<file path="src/rtl/riscv_pkg.sv">
// Shared RV64 core constants and fetch-stage types.
package riscv_pkg;
  localparam int          XLEN     = 64;
  localparam int          ILEN     = 32;
  localparam logic [63:0] RESET_PC = 64'h0;

  typedef enum logic [1:0] {
    FETCH = 2'd0,
    FLUSH = 2'd1,
    HALT  = 2'd2
  } fetch_state_t;
endpackage

</file>
<file path="src/rtl/fetch_buf.sv">
// Instruction buffer: small synchronous FIFO of {pc, instruction} pairs with flush.
module fetch_buf #(
  parameter int XLEN  = 64,
  parameter int DEPTH = 2,
  parameter int CW    = $clog2(DEPTH + 1)
) (
  input  logic                      clk,
  input  logic                      rst,
  input  logic                      push,
  input  logic                      pop,
  input  logic                      flush,
  input  logic [XLEN-1:0]           push_pc,
  input  logic [riscv_pkg::ILEN-1:0] push_inst,
  output logic                      valid,
  output logic [XLEN-1:0]           head_pc,
  output logic [riscv_pkg::ILEN-1:0] head_inst,
  output logic [CW-1:0]             count
);
  import riscv_pkg::*;

  localparam int PW = (DEPTH > 1) ? $clog2(DEPTH) : 1;

  logic [XLEN-1:0] pc_q   [DEPTH];
  logic [ILEN-1:0] inst_q [DEPTH];
  logic [PW-1:0]   rd_ptr;
  logic [PW-1:0]   wr_ptr;
  logic [CW-1:0]   count_q;

  function automatic logic [PW-1:0] ptr_inc(input logic [PW-1:0] p);
    return (p == PW'(DEPTH - 1)) ? '0 : p + PW'(1);
  endfunction

  assign valid     = (count_q != '0);
  assign count     = count_q;
  assign head_pc   = pc_q[rd_ptr];
  assign head_inst = inst_q[rd_ptr];

  always_ff @(posedge clk) begin
    if (rst || flush) begin
      rd_ptr  <= '0;
      wr_ptr  <= '0;
      count_q <= '0;
    end else begin
      if (push) wr_ptr <= ptr_inc(wr_ptr);
      if (pop)  rd_ptr <= ptr_inc(rd_ptr);
      count_q <= count_q + CW'(push) - CW'(pop);
    end
  end

  // Storage carries no reset; occupancy is governed by the pointers above.
  always_ff @(posedge clk) begin
    if (push && !flush) begin
      pc_q[wr_ptr]   <= push_pc;
      inst_q[wr_ptr] <= push_inst;
    end
  end

  always_ff @(posedge clk) begin
    if (!rst) begin
      assert (!(push && !pop && (count_q == CW'(DEPTH))));
    end
  end
endmodule

</file>
<file path="src/rtl/fetch_stage.sv">
// RV64 instruction fetch: PC, memory request credit, stale-response dropping, redirect handling.
module fetch_stage #(
  parameter int              XLEN      = riscv_pkg::XLEN,
  parameter logic [XLEN-1:0] RESET_PC  = XLEN'(riscv_pkg::RESET_PC),
  parameter int              BUF_DEPTH = 2
) (
  input  logic            clk,
  input  logic            rst,
  output logic            imem_req_valid,
  input  logic            imem_req_ready,
  output logic [XLEN-1:0] imem_req_addr,
  input  logic            imem_resp_valid,
  input  logic [31:0]     imem_resp_data,
  output logic            inst_valid,
  input  logic            inst_ready,
  output logic [31:0]     inst_data,
  output logic [XLEN-1:0] inst_pc,
  input  logic            redirect_valid,
  input  logic [XLEN-1:0] redirect_base,
  input  logic [XLEN-1:0] redirect_imm,
  output logic            misalign_err
);
  import riscv_pkg::*;

  localparam int CW = $clog2(BUF_DEPTH + 1);

  fetch_state_t    state;
  logic [XLEN-1:0] pc;
  logic [XLEN-1:0] resp_pc;
  logic [CW-1:0]   outstanding;
  logic [CW-1:0]   drop_cnt;
  logic [CW-1:0]   count;
  logic [CW-1:0]   outstanding_nxt;
  logic [CW:0]     in_flight;
  logic [XLEN-1:0] target;
  logic            fire;
  logic            push;
  logic            pop;
  logic            redir;
  logic            dropping;

  // Credit: buffered + in-flight instructions never exceed the buffer size.
  assign in_flight      = {1'b0, count} + {1'b0, outstanding};
  assign imem_req_valid = !rst && (state == FETCH) && (in_flight < (CW+1)'(BUF_DEPTH));
  assign imem_req_addr  = pc;
  assign fire           = imem_req_valid && imem_req_ready;

  assign target   = redirect_base + (redirect_imm << 1);
  assign redir    = redirect_valid && (state != HALT);
  assign dropping = (drop_cnt != '0);
  assign push     = imem_resp_valid && !dropping && !redir && (state != HALT);
  assign pop      = inst_valid && inst_ready;

  assign outstanding_nxt = outstanding + CW'(fire) - CW'(imem_resp_valid);

  always_ff @(posedge clk) begin
    if (rst) begin
      state        <= FETCH;
      pc           <= RESET_PC;
      resp_pc      <= RESET_PC;
      outstanding  <= '0;
      drop_cnt     <= '0;
      misalign_err <= 1'b0;
    end else begin
      outstanding <= outstanding_nxt;
      if (redir) begin
        if (target[1]) begin
          state        <= HALT;
          misalign_err <= 1'b1;
        end else begin
          // Everything still in flight (including this cycle's fire) belongs to the old path.
          pc       <= target;
          resp_pc  <= target;
          drop_cnt <= outstanding_nxt;
          state    <= (outstanding_nxt != '0) ? FLUSH : FETCH;
        end
      end else begin
        if (fire) pc <= pc + XLEN'(4);
        if (push) resp_pc <= resp_pc + XLEN'(4);
        if (imem_resp_valid && dropping) begin
          drop_cnt <= drop_cnt - CW'(1);
          if ((state == FLUSH) && (drop_cnt == CW'(1))) state <= FETCH;
        end
      end
    end
  end

  fetch_buf #(
    .XLEN  (XLEN),
    .DEPTH (BUF_DEPTH),
    .CW    (CW)
  ) u_buf (
    .clk       (clk),
    .rst       (rst),
    .push      (push),
    .pop       (pop),
    .flush     (redir),
    .push_pc   (resp_pc),
    .push_inst (imem_resp_data),
    .valid     (inst_valid),
    .head_pc   (inst_pc),
    .head_inst (inst_data),
    .count     (count)
  );
endmodule
</file>
<file path="config.mk">
export PLATFORM = asap7
export DESIGN_NAME = fetch_stage
export DESIGN_NICKNAME = d
export VERILOG_FILES = /design/src/rtl/riscv_pkg.sv /design/src/rtl/fetch_buf.sv /design/src/rtl/fetch_stage.sv
export SDC_FILE = /design/constraint.sdc
export NUM_CORES = 1
export LEC_CHECK = 0
export BUFFER_PORTS_ARGS = -buffer_cell BUFx2_ASAP7_75t_R
export CAP_MARGIN = 20
export CORE_MARGIN = 1
export CORE_UTILIZATION = 44
export CORNER = TC
export DETAILED_ROUTE_END_ITERATION = 8
export PLACE_DENSITY = 0.71
export SYNTH_ARGS = -nofsm -noshare
export SYNTH_HDL_FRONTEND = slang
export SYNTH_SLANG_ARGS = --single-unit
</file>
<file path="constraint.sdc">
# times in ps, capacitances in fF
create_clock -name clk -period 620 [get_ports clk]
set_input_delay 62 -clock clk [delete_from_list [all_inputs] [get_ports clk]]
set_output_delay 62 -clock clk [all_outputs]
set_load 1 [all_outputs]
</file>
==> results of run 1 <==
-- worst max path at each step --
stage,from,to,slack [ps],cells after the start
6_report,resp_pc[2],resp_pc[62],59,10
3_5_place_dp,resp_pc[2],resp_pc[57],81,10
4_1_cts,resp_pc[2],resp_pc[62],62,10
2_1_floorplan,resp_pc[2],resp_pc[57],124,11
3_3_place_gp,resp_pc[2],resp_pc[57],85,10
5_1_grt,resp_pc[2],resp_pc[62],54,10
-- cell type report --
| type | count | area (um^2) | area share [%] |
|---|---|---|---|
| tie cells | 2 | 0.0875 | 0.0243 |
| well taps | 251 | 7.32 | 2.03 |
| clock buffers | 26 | 6.75 | 1.88 |
| multi-input cells | 1972 | 210 | 58.4 |
| flip-flops and latches | 327 | 95.4 | 26.5 |
| repair buffers | 386 | 29.5 | 8.21 |
| inverters | 219 | 9.58 | 2.66 |
| clock inverters | 7 | 1.08 | 0.300 |
-- kinds of logic after synthesis --
logic type | count (synthesis)
other | 1
buffers and inverters | 381
AOI/OAI and AO/OA | 860
DFF | 327
and+or+nand+nor | 907
adders and majority gates | 74
xor gates and xnor gates | 131
-- critical path, stage by stage (launching register included) --
cell      delay, ps
DFFHQNx1         74
OR5x1            63
OR3x1            51
OR3x1            44
OR3x1            65
OR3x1            51
OR4x1            55
OR2x2            37
OR4x1            39
OA211x2          37
AOI221x1         17
-- cell usage after synthesis, types with 56 or more instances --
master and n:
AND3x1 88, AO21x1 253, NOR2x1 68, AND2x2 228, XOR2x2 84, OA21x2 241, BUFx2 160, OR3x1 104
OR2x2 59, MAJx2 73, INVx1 219, OA211x2 69, DFFHQNx1 327, NAND2x1 256, AO221x1 56, AOI21x1 112
-- metal layers --
layer  part of all wire [%]  up-vias
M4                       12      204
M6                        0        2
M7                        0        -
M1                        -     9842
M2                       39    13700
M3                       46     1462
M5                      2.6        4
-- stage by stage --
step	area, um^2	cells
3_3_place_gp	350	3123
5_1_grt	360	3190
4_1_cts	360	3190
2_1_floorplan	327	2682
6_report	360	3190
3_5_place_dp	350	3123
-- registers in the layout, indices dropped and copies added, names as in the netlist, named ones only --
name and cells:
outstanding 2, state 2, u_buf.rd_ptr 1, imem_req_addr 63, u_buf.pc_q 126, u_buf.inst_q 64
resp_pc 62, misalign_err 1, drop_cnt 2, u_buf.count 2, u_buf.wr_ptr 1
-- where the power goes --
group	total (mW)	switching (mW)	internal, mW	leakage, nW
Sequential	1.07	0.129	0.938	74.2
Clock	0.469	0.233	0.237	11.6
Combinational	0.915	0.417	0.498	217
Total	2.45	0.778	1.67	303
-- what timing repair did --
item / 4_1_cts / 5_1_grt
endpoints found under the hold margin: 39 / 0
endpoints found under the setup margin: 0 / 0
hold buffers: 34 / 0
==> run summary, run 1 <==
Status - complete, no violations
Vias in the first global route - 22,800
RSZ-0062 raised after global routing - no
Slew @ Worst Pin - 220 ps
CP arrival - 626 ps
CP Capture Type - register
Synth cell types - 42
Maximum capacitance violations - 0
Peak VDD IR - 0.00547 V
Port Buffer Count - 325
CTS Buffer Depth - 3
Post-CTS Resized - 0
Most common cell after layout, fill and taps aside - BUFx2
R2r startpoint - resp_pc[2]
PD cells - 6810 nW/um^2
Worst Hold Class - in2reg
Root buf cell - BUFx8
Gpl congestion - 0.593
Final Power - 2.45 mW
Dpl ws - 80.7 ps
Width of the die - 29.3 um
Routed WL - 7.87 mm
Hold WS - 6.57 ps
Async SR Flop Fraction - 0%
Detailed-route via count - 25,200
Slew Limit Fails - 0
Simple-Gate Fraction of Synth Area - 24.9%
Hold path start - inst_ready
DRT M2 WL - 3.11 mm
First-pass GRT wire length - 12.0 mm
Min-Delay Endpoint - u_buf.count[1]
Gr busiest metal - M2
TritonCTS sink count - 327
GRT M2 Usage - 26.0%
CORE AREA - 735 um^2
Critical R2R Capture - resp_pc[62]
Starting DRT DRC Count - 507
Mapped Area - 327 um^2
Post-synthesis adder-cell area fraction - 2.99%
Sequential-to-total area share from yosys stat - 29.2%
Ant diodes - 0
Synth Register Bits - 327
YS warnings - 1
Share of layout cells above drive strength 1 - 42.2%
Initial Utilization - 44.5%
CP Launch Type - register
Setup_tns - 0 ps
Crit path time final - 561 ps
Mean number of vias per cell - 7.89
Rel. slew slack - 31.2%
Critical path fanouts, max - 11
Synth area leaders - DFFHQNx1 29%, OA21x2 7.5%, NAND2x1 6.9%
Grt total ovfl - 0
Num ports - 329
Critical Path RT - 685 ps
Crit Path Class - reg2reg
R2r worst-path depth - 10
Post-DR wirelength/cell - 2.47 um
Crit path setup slack, layout - 59.0 ps
Synth top area share - 29.2%
Synth Instances - 2,681
Syn_area_per_cell - 0.122 um^2
Period Utilization, post-route - 90.5%
Post-synth top flop - DFFHQNx1
XOR/XNOR Fraction of Synth Area - 6.43%
Compound-gate portion of the synthesized area - 29.9%
Final-layout fill cell count - 3,783
GR Layer Usage M4 - 3.44%
Final setup vio count - 0
Core Rows - 100
Initial DRT Pass Iterations - 4
CTS tree - done
M3 Track Usage GR - 20.4%
Layout Area Growth over Synthesis - 10.1%
Clk Latency, worst-skew pair - 90 ps
Post-CTS Setup Repair Bufs - 0
Hold Path Depth - 3
Antenna-violating nets left - 0
Post-layout util - 49.0%
Clock tree skew after final layout - 8.73 ps
FF-to-FF setup slack - 59 ps
Total die area - 856 um^2
GR Util All Layers - 10.6%
CTS Buf Count - 19
Max frequency - 1780 MHz
# DRC - 0
Main combinational cell family by area after synthesis - compound AO/OA/AOI/OAI gates
Routed wire length on M3 - 3.61 mm
Largest net degree at the start of global routing - 110
Detail Placement HPWL - 6.09 mm
Area leader, netlist - DFFHQNx1
Worst-path clk slew - 18 ps
Nets - 3,094
Htree depth - 1
Final Hold Viols - 0
Die H - 29.3 um
M4 WL - 939 um
Most frequent cells in the layout - 361 x BUFx2, 326 x DFFHQNx1, 256 x NAND2x1
Lkg Pwr - 303 nW
(Power assumes the default switching activity.)
==> inputs of run 2 (changes only) <==
--- a/config.mk
+++ b/config.mk
@@ -8,10 +8,10 @@
 export BUFFER_PORTS_ARGS = -buffer_cell BUFx2_ASAP7_75t_R
 export CAP_MARGIN = 20
 export CORE_MARGIN = 1
-export CORE_UTILIZATION = 44
+export CORE_UTILIZATION = 50
 export CORNER = TC
 export DETAILED_ROUTE_END_ITERATION = 8
-export PLACE_DENSITY = 0.71
+export PLACE_DENSITY = 0.78
 export SYNTH_ARGS = -nofsm -noshare
 export SYNTH_HDL_FRONTEND = slang
 export SYNTH_SLANG_ARGS = --single-unit
==> run 2 against run 1 <==
  * Clock-buffer cell count grew 1
  * Global-route usage grew 1.2 points
  * Sequential share of layout area grew 0.089 points
  * Non-clock buffer count shrank 7
  * Critical endpoint is now imem_req_addr[63]
==> run summary, run 2 (synthesis gave the netlist of run 1 again) <==
Critical R2R Capture - imem_req_addr[63]
Vias in the first global route - 23,100 (+1.1%)
R2r startpoint - imem_req_addr[2]
Max incr delay on CP - 73 ps (about the same)
PD cells - 6890 nW/um^2 (+1.2%)
Antenna-violating nets left - 0 (unchanged)
Crit Path Class - reg2reg
Top reg by flops - u_buf.pc_q
Final setup vio count - 0 (unchanged)
Worst-path clk slew - 22 ps (+4 ps)
Port Buffer Count - 325 (unchanged)
Width of the die - 27.6 um (-5.8%)
Grt total ovfl - 0 (unchanged)
Post-layout util - 55.3% (+6.4 points)
Peak VDD IR - 0.00328 V (-40%)
Crit path setup slack, layout - 79.4 ps (+20.5 ps)
Clk Latency, worst-skew pair - 89 ps (about the same)
CTS Buf Count - 18 (-1)
Most frequent cells in the layout - 359 x BUFx2, 326 x DFFHQNx1, 256 x NAND2x1
Maximum capacitance violations - 0 (unchanged)
Rel. slew slack - 18.5% (-13 points)
R2r worst-path depth - 10 (unchanged)
RSZ-0062 raised after global routing - no
Initial DRT Pass Iterations - 4 (unchanged)
Die H - 27.6 um (-5.8%)
M4 WL - 961 um (+2.3%)
Detail Placement HPWL - 6.00 mm (-1.6%)
Routed wire length on M3 - 3.63 mm (+0.50%)
Largest net degree at the start of global routing - 141 (+28%)
CTS Buffer Depth - 3 (unchanged)
Worst Hold Class - in2reg
Detailed-route via count - 25,300 (+0.42%)
Largest register FFs - 126 (unchanged)
Nets - 3,086 (-0.26%)
CP Capture Type - register
CP cell instances - OR5x1, OR3x2, OR3x2, OR4x2, OR4x1, OR3x1, OR3x1, AO21x1, AO33x2, AO31x2
Mean number of vias per cell - 7.98 (+1.1%)
Critical Path Stages - 10 (unchanged)
FF-to-FF setup slack - 79 ps (+20 ps)
Gpl congestion - 0.591 (-0.30%)
Most common cell after layout, fill and taps aside - BUFx2
Starting DRT DRC Count - 598 (+18%)
CORE AREA - 648 um^2 (-12%)
Setup_tns - 0 ps (unchanged)
Slew Limit Fails - 0 (unchanged)
# DRC - 0 (unchanged)
Placed cell area - 348 um^2 (-0.43%)
Ant diodes - 0 (unchanged)
First-pass GRT wire length - 11.8 mm (-1.3%)
Critical Path RT - 699 ps (+14 ps)
CP arrival - 620 ps (-6 ps)
Htree depth - 1 (unchanged)
Slew @ Worst Pin - 261 ps (+40.6 ps)
Final Power - 2.47 mW (+0.82%)
Period Utilization, post-route - 87.2% (-3.3 points)
Initial Utilization - 50.4% (+5.9 points)
Final-layout fill cell count - 3,286 (-13%)
Share of layout cells above drive strength 1 - 42.0% (-0.16 points)
Clock tree skew after final layout - 9.23 ps (+0.497 ps)
CP max-delay cell - DFFHQNx1
Cell family with most CP delay - simple AND/OR/NAND/NOR gates
CP Launch Type - register
Finished Cell Area - 359 um^2 (-0.34%)
Critical path fanouts, max - 8 (-3)
Layout Area Growth over Synthesis - 9.71%
Max frequency - 1850 MHz (+3.8%)
Total die area - 760 um^2 (-11%)
GR Util All Layers - 11.7% (+1.2 points)
Critical path buffers and inverters - 0 (unchanged)
Root buf cell - BUFx8
CP endpoint - imem_req_addr[63]
Status - complete, no violations
Lkg Pwr - 301 nW (-0.60%)
Core Rows - 94 (-6.0%)
Crit path time final - 541 ps (-20.5 ps)
Post-DR wirelength/cell - 2.45 um (-0.73%)
CTS tree - done
Final Hold Viols - 0 (unchanged)
TritonCTS sink count - 327 (unchanged)
CP startpoint - imem_req_addr[2]
Routed WL - 7.76 mm (-1.4%)
Dpl ws - 90.3 ps (+9.66 ps)
Num ports - 329 (unchanged)
DRT M2 WL - 2.97 mm (-4.4%)
## run 2: changes by cell type in the layout (fill, tap and decap cells not counted), sizes merged
cell | before | now
BUF | 412 | 406
CKINVDC | 1 | 0
INV | 225 | 224
## run 2: stage by stage
stage | cells | hold WS [ps]
CTS | 3166 | 3.73
global route | 3167 | 5.84
finish | 3167 | 9.53
floorplan | 2682 | 53.5
global placement | 3101 | 54.5
detailed placement | 3101 | 55.0
## run 2: area by class of cell
class                           instances  area [um^2]  share of cell area (%)
Clock buffer                           27         7.63                    2.13
Clock inverter                          5        0.510                   0.142
Inverter                              219         9.58                    2.67
Multi-Input combinational cell       1972          210                    58.6
Sequential cell                       327         95.4                    26.6
Tap cell                              236         6.88                    1.92
Tie cell                                2       0.0875                  0.0244
Timing Repair Buffer                  379         28.5                    7.94
## run 2: worst min path at each step
stage	to	startpoint	depth (start not counted)
finish	u_buf.inst_q[0][15]	imem_resp_data[15]	3
floorplan	u_buf.pc_q[0][19]	u_buf.pc_q[0][19]	1
global route	u_buf.inst_q[0][19]	imem_resp_data[19]	3
detailed placement	u_buf.pc_q[0][46]	u_buf.pc_q[0][46]	1
CTS	imem_req_addr[62]	rst	3
global placement	u_buf.pc_q[0][34]	u_buf.pc_q[0][34]	1
## run 2: power breakdown
part	total, mW	switching (mW)	internal [mW]
Combinational	0.911	0.414	0.497
Clock	0.491	0.225	0.266
Sequential	1.07	0.131	0.937
Total	2.47	0.770	1.70
## run 2: per-layer routing
layer  global-route usage (%)  vias to the layer above  share of wire (%)
M1                          -                     9825                  -
M2                       28.4                    13700                 38
M3                       23.2                     1588                 47
M4                       3.66                      202                 12
M5                       1.85                        2                2.4
M6                          0                        0              0.013
M7                          0                        -                  0
## run 2: worst reg2reg max path, delay by kind of cell, from the launching register on
kind | cells | stage delay (ps)
compound gates | 3 | 81
flops | 1 | 73
simple gates | 7 | 376
## run 2: timing repair
| item | CTS | global route |
|---|---|---|
| setup endpoints to repair | 0 | 0 |
| gates resized for setup | 0 | 0 |
| hold buffers | 33 | 1 |
| setup buffers | 0 | 0 |
| hold endpoints to repair | 33 | 1 |
==> inputs of run 3 (changes only) <==
--- a/config.mk
+++ b/config.mk
@@ -5,13 +5,14 @@
 export SDC_FILE = /design/constraint.sdc
 export NUM_CORES = 1
 export LEC_CHECK = 0
-export BUFFER_PORTS_ARGS = -buffer_cell BUFx2_ASAP7_75t_R
 export CAP_MARGIN = 20
 export CORE_MARGIN = 1
 export CORE_UTILIZATION = 50
 export CORNER = TC
 export DETAILED_ROUTE_END_ITERATION = 8
-export PLACE_DENSITY = 0.78
+export DONT_BUFFER_PORTS = 1
+export PLACE_DENSITY = 0.74
+export REMOVE_ABC_BUFFERS = 1
 export SYNTH_ARGS = -nofsm -noshare
 export SYNTH_HDL_FRONTEND = slang
 export SYNTH_SLANG_ARGS = --single-unit
==> constraint.sdc (replaced) <==
# times in ps, capacitances in fF
create_clock -name clk -period 620 [get_ports clk]
set_input_delay 62 -clock clk [delete_from_list [all_inputs] [get_ports clk]]
set_output_delay 62 -clock clk [all_outputs]
set_load 0.5 [all_outputs]
==> run 3 against run 2 <==
  * Critical endpoint unchanged
  * First-iteration DRC count increased by 3.0%
  * Via count decreased by 3.6%
  * Largest power group unchanged
  * The run now ends with slew limit unresolved
  * Critical path type unchanged
  * Clock-buffer cell count is 1 lower
  * Register-to-register slack better by 6 ps
==> run summary, run 3 (synthesis gave the netlist of run 1 again) <==
RSZ-0062 raised after global routing - no
Core Rows - 94 (unchanged)
Rel. slew slack - -9.76% (-28 points)
PD cells - 6970 nW/um^2 (+1.2%)
Cell family with most CP delay - simple AND/OR/NAND/NOR gates
TritonCTS sink count - 327 (unchanged)
Post-DR wirelength/cell - 2.69 um (+9.8%)
Mean number of vias per cell - 8.45 (+5.9%)
Detailed-route via count - 24,400 (-3.6%)
Worst-path clk slew - 17 ps (-5 ps)
GR Util All Layers - 11.8% (+0.045 points)
Share of layout cells above drive strength 1 - 35.8% (-6.2 points)
Crit path setup slack, layout - 85.4 ps (+5.93 ps)
Detail Placement HPWL - 5.86 mm (-2.3%)
Vias in the first global route - 21,800 (-5.5%)
Violated checks - slew limit
Min-Delay Endpoint - state[0]
R2r worst-path depth - 10 (unchanged)
FF-to-FF setup slack - 85 ps (+6 ps)
CP Launch Type - register
CP arrival - 614 ps (-5 ps)
Clk Latency, worst-skew pair - 90 ps (about the same)
Routed WL - 7.75 mm (about the same)
Die H - 27.6 um (unchanged)
Status - finished, violations left
Crit path time final - 535 ps (-5.93 ps)
Port Buffer Count - 0 (-100%)
Layout Area Growth over Synthesis - 3.53%
Period Utilization, post-route - 86.2% (-0.96 points)
Critical path buffers and inverters - 0 (unchanged)
Max frequency - 1870 MHz (+1.1%)
Initial DRT Pass Iterations - 4 (unchanged)
CTS tree - done
Setup_tns - 0 ps (unchanged)
Width of the die - 27.6 um (unchanged)
Crit Path Class - reg2reg
Slew @ Worst Pin - 351 ps (+90.5 ps)
Most frequent cells in the layout - 326 x DFFHQNx1, 256 x NAND2x1, 252 x AO21x1
Top reg by flops - u_buf.pc_q
CTS Buf Count - 19 (+1)
Worst Hold Class - in2reg
Num ports - 329 (unchanged)
Placed insts - 2,780 (-10%)
Final Hold Viols - 0 (unchanged)
Clock tree skew after final layout - 9.73 ps (+0.499 ps)
CP cell instances - OR5x1, OR3x2, OR3x2, OR4x2, OR4x1, OR3x1, OR3x1, AO21x1, AO33x2, AO31x2
Max incr delay on CP - 73 ps (about the same)
Critical path fanouts, max - 8 (unchanged)
Slew Limit Fails - 42 (+42)
Hold Path Depth - 3 (unchanged)
Starting DRT DRC Count - 616 (+3.0%)
Htree depth - 1 (unchanged)
Critical R2R Capture - imem_req_addr[63]
Critical Path RT - 700 ps (about the same)
Largest register FFs - 126 (unchanged)
CP Capture Type - register
Root buf cell - BUFx8
Final-layout fill cell count - 3,188 (-3.0%)
R2r startpoint - imem_req_addr[2]
Antenna-violating nets left - 0 (unchanged)
Final setup vio count - 0 (unchanged)
Initial Utilization - 50.4% (unchanged)
Nets - 2,804 (-9.1%)
Ant diodes - 0 (unchanged)
CP max-delay cell - DFFHQNx1
Total die area - 760 um^2 (unchanged)
CORE AREA - 648 um^2 (unchanged)
Hold path start - redirect_valid
Final Power - 2.36 mW (-4.5%)
Largest net degree at the start of global routing - 129 (-8.5%)
Grt total ovfl - 0 (unchanged)
CTS Buffer Depth - 3 (unchanged)
Most common cell after layout, fill and taps aside - DFFHQNx1
Peak VDD IR - 0.00325 V (-0.83%)
Dpl ws - 90.1 ps (-0.215 ps)
First-pass GRT wire length - 11.7 mm (-1.1%)
Maximum capacitance violations - 0 (unchanged)
Gpl congestion - 0.576 (-2.4%)
# DRC - 0 (unchanged)
Non-Filler Instances - 2,884 (-8.9%)
Lkg Pwr - 280 nW (-7.0%)
run 3: changes by cell type in the layout (fill, tap and decap cells not counted), sizes merged:
| cell | before | now |
|---|---|---|
| CKINVDC | 0 | 1 |
| BUF | 406 | 122 |
run 3: through the flow:
| stage | cell area [um^2] | hold slack (ps) | util, % |
|---|---|---|---|
| floorplan | 315 | 53.5 | - |
| global placement | 325 | 54.5 | 50.1 |
| detailed placement | 325 | 54.9 | 50.1 |
| CTS | 338 | 0.956 | 52.2 |
| global route | 338 | 4.35 | 52.2 |
| finish | 338 | 11.1 | 52.2 |
run 3: cell type report:
type                    instances  area, um^2  area share, %
tie cells                       2      0.0875         0.0258
well taps                     236        6.88           2.03
repair buffers                 96        8.21           2.43
inverters                     219        9.58           2.83
flip-flops and latches        327        95.4           28.2
clock buffers                  26        7.33           2.17
multi-input cells            1972         210           62.1
clock inverters                 6       0.860          0.254
run 3: tightest hold or removal path, delay by kind of cell:
kind            cells  cell delay, ps
simple gates        1              17
buf+inv             1              21
compound gates      1               9
run 3: per-layer routing:
| layer | track usage, % | wire (um) | share of wire [%] | up-vias |
|---|---|---|---|---|
| M7 | 0 | 0 | 0 | - |
| M6 | 0 | 5 | 0.064 | 0 |
| M5 | 2.43 | 270 | 3.5 | 4 |
| M4 | 4.12 | 925 | 12 | 219 |
| M3 | 23.9 | 3710 | 48 | 1594 |
| M2 | 26.9 | 2840 | 37 | 13300 |
| M1 | - | - | - | 9261 |
run 3: worst max path at each step:
stage	start	end	depth (start not counted)
floorplan	register	inst_data[0]	1
global placement	imem_req_addr[2]	imem_req_addr[63]	10
detailed placement	imem_req_addr[2]	imem_req_addr[63]	10
CTS	imem_req_addr[2]	imem_req_addr[63]	10
global route	imem_req_addr[2]	imem_req_addr[62]	10
finish	imem_req_addr[2]	imem_req_addr[63]	10
run 3: where the power goes:
part / internal, mW / total [mW] / switching [mW] / leakage (nW)
Combinational: 0.439 / 0.806 / 0.366 / 194
Sequential: 0.938 / 1.07 / 0.129 / 74.2
Clock: 0.258 / 0.486 / 0.228 / 12.4
Total: 1.63 / 2.36 / 0.724 / 280
run 3: timing repair:
action,in CTS,in global routing
setup buffers,0,0
hold buffers,71,1
endpoints found under the hold margin,112,1
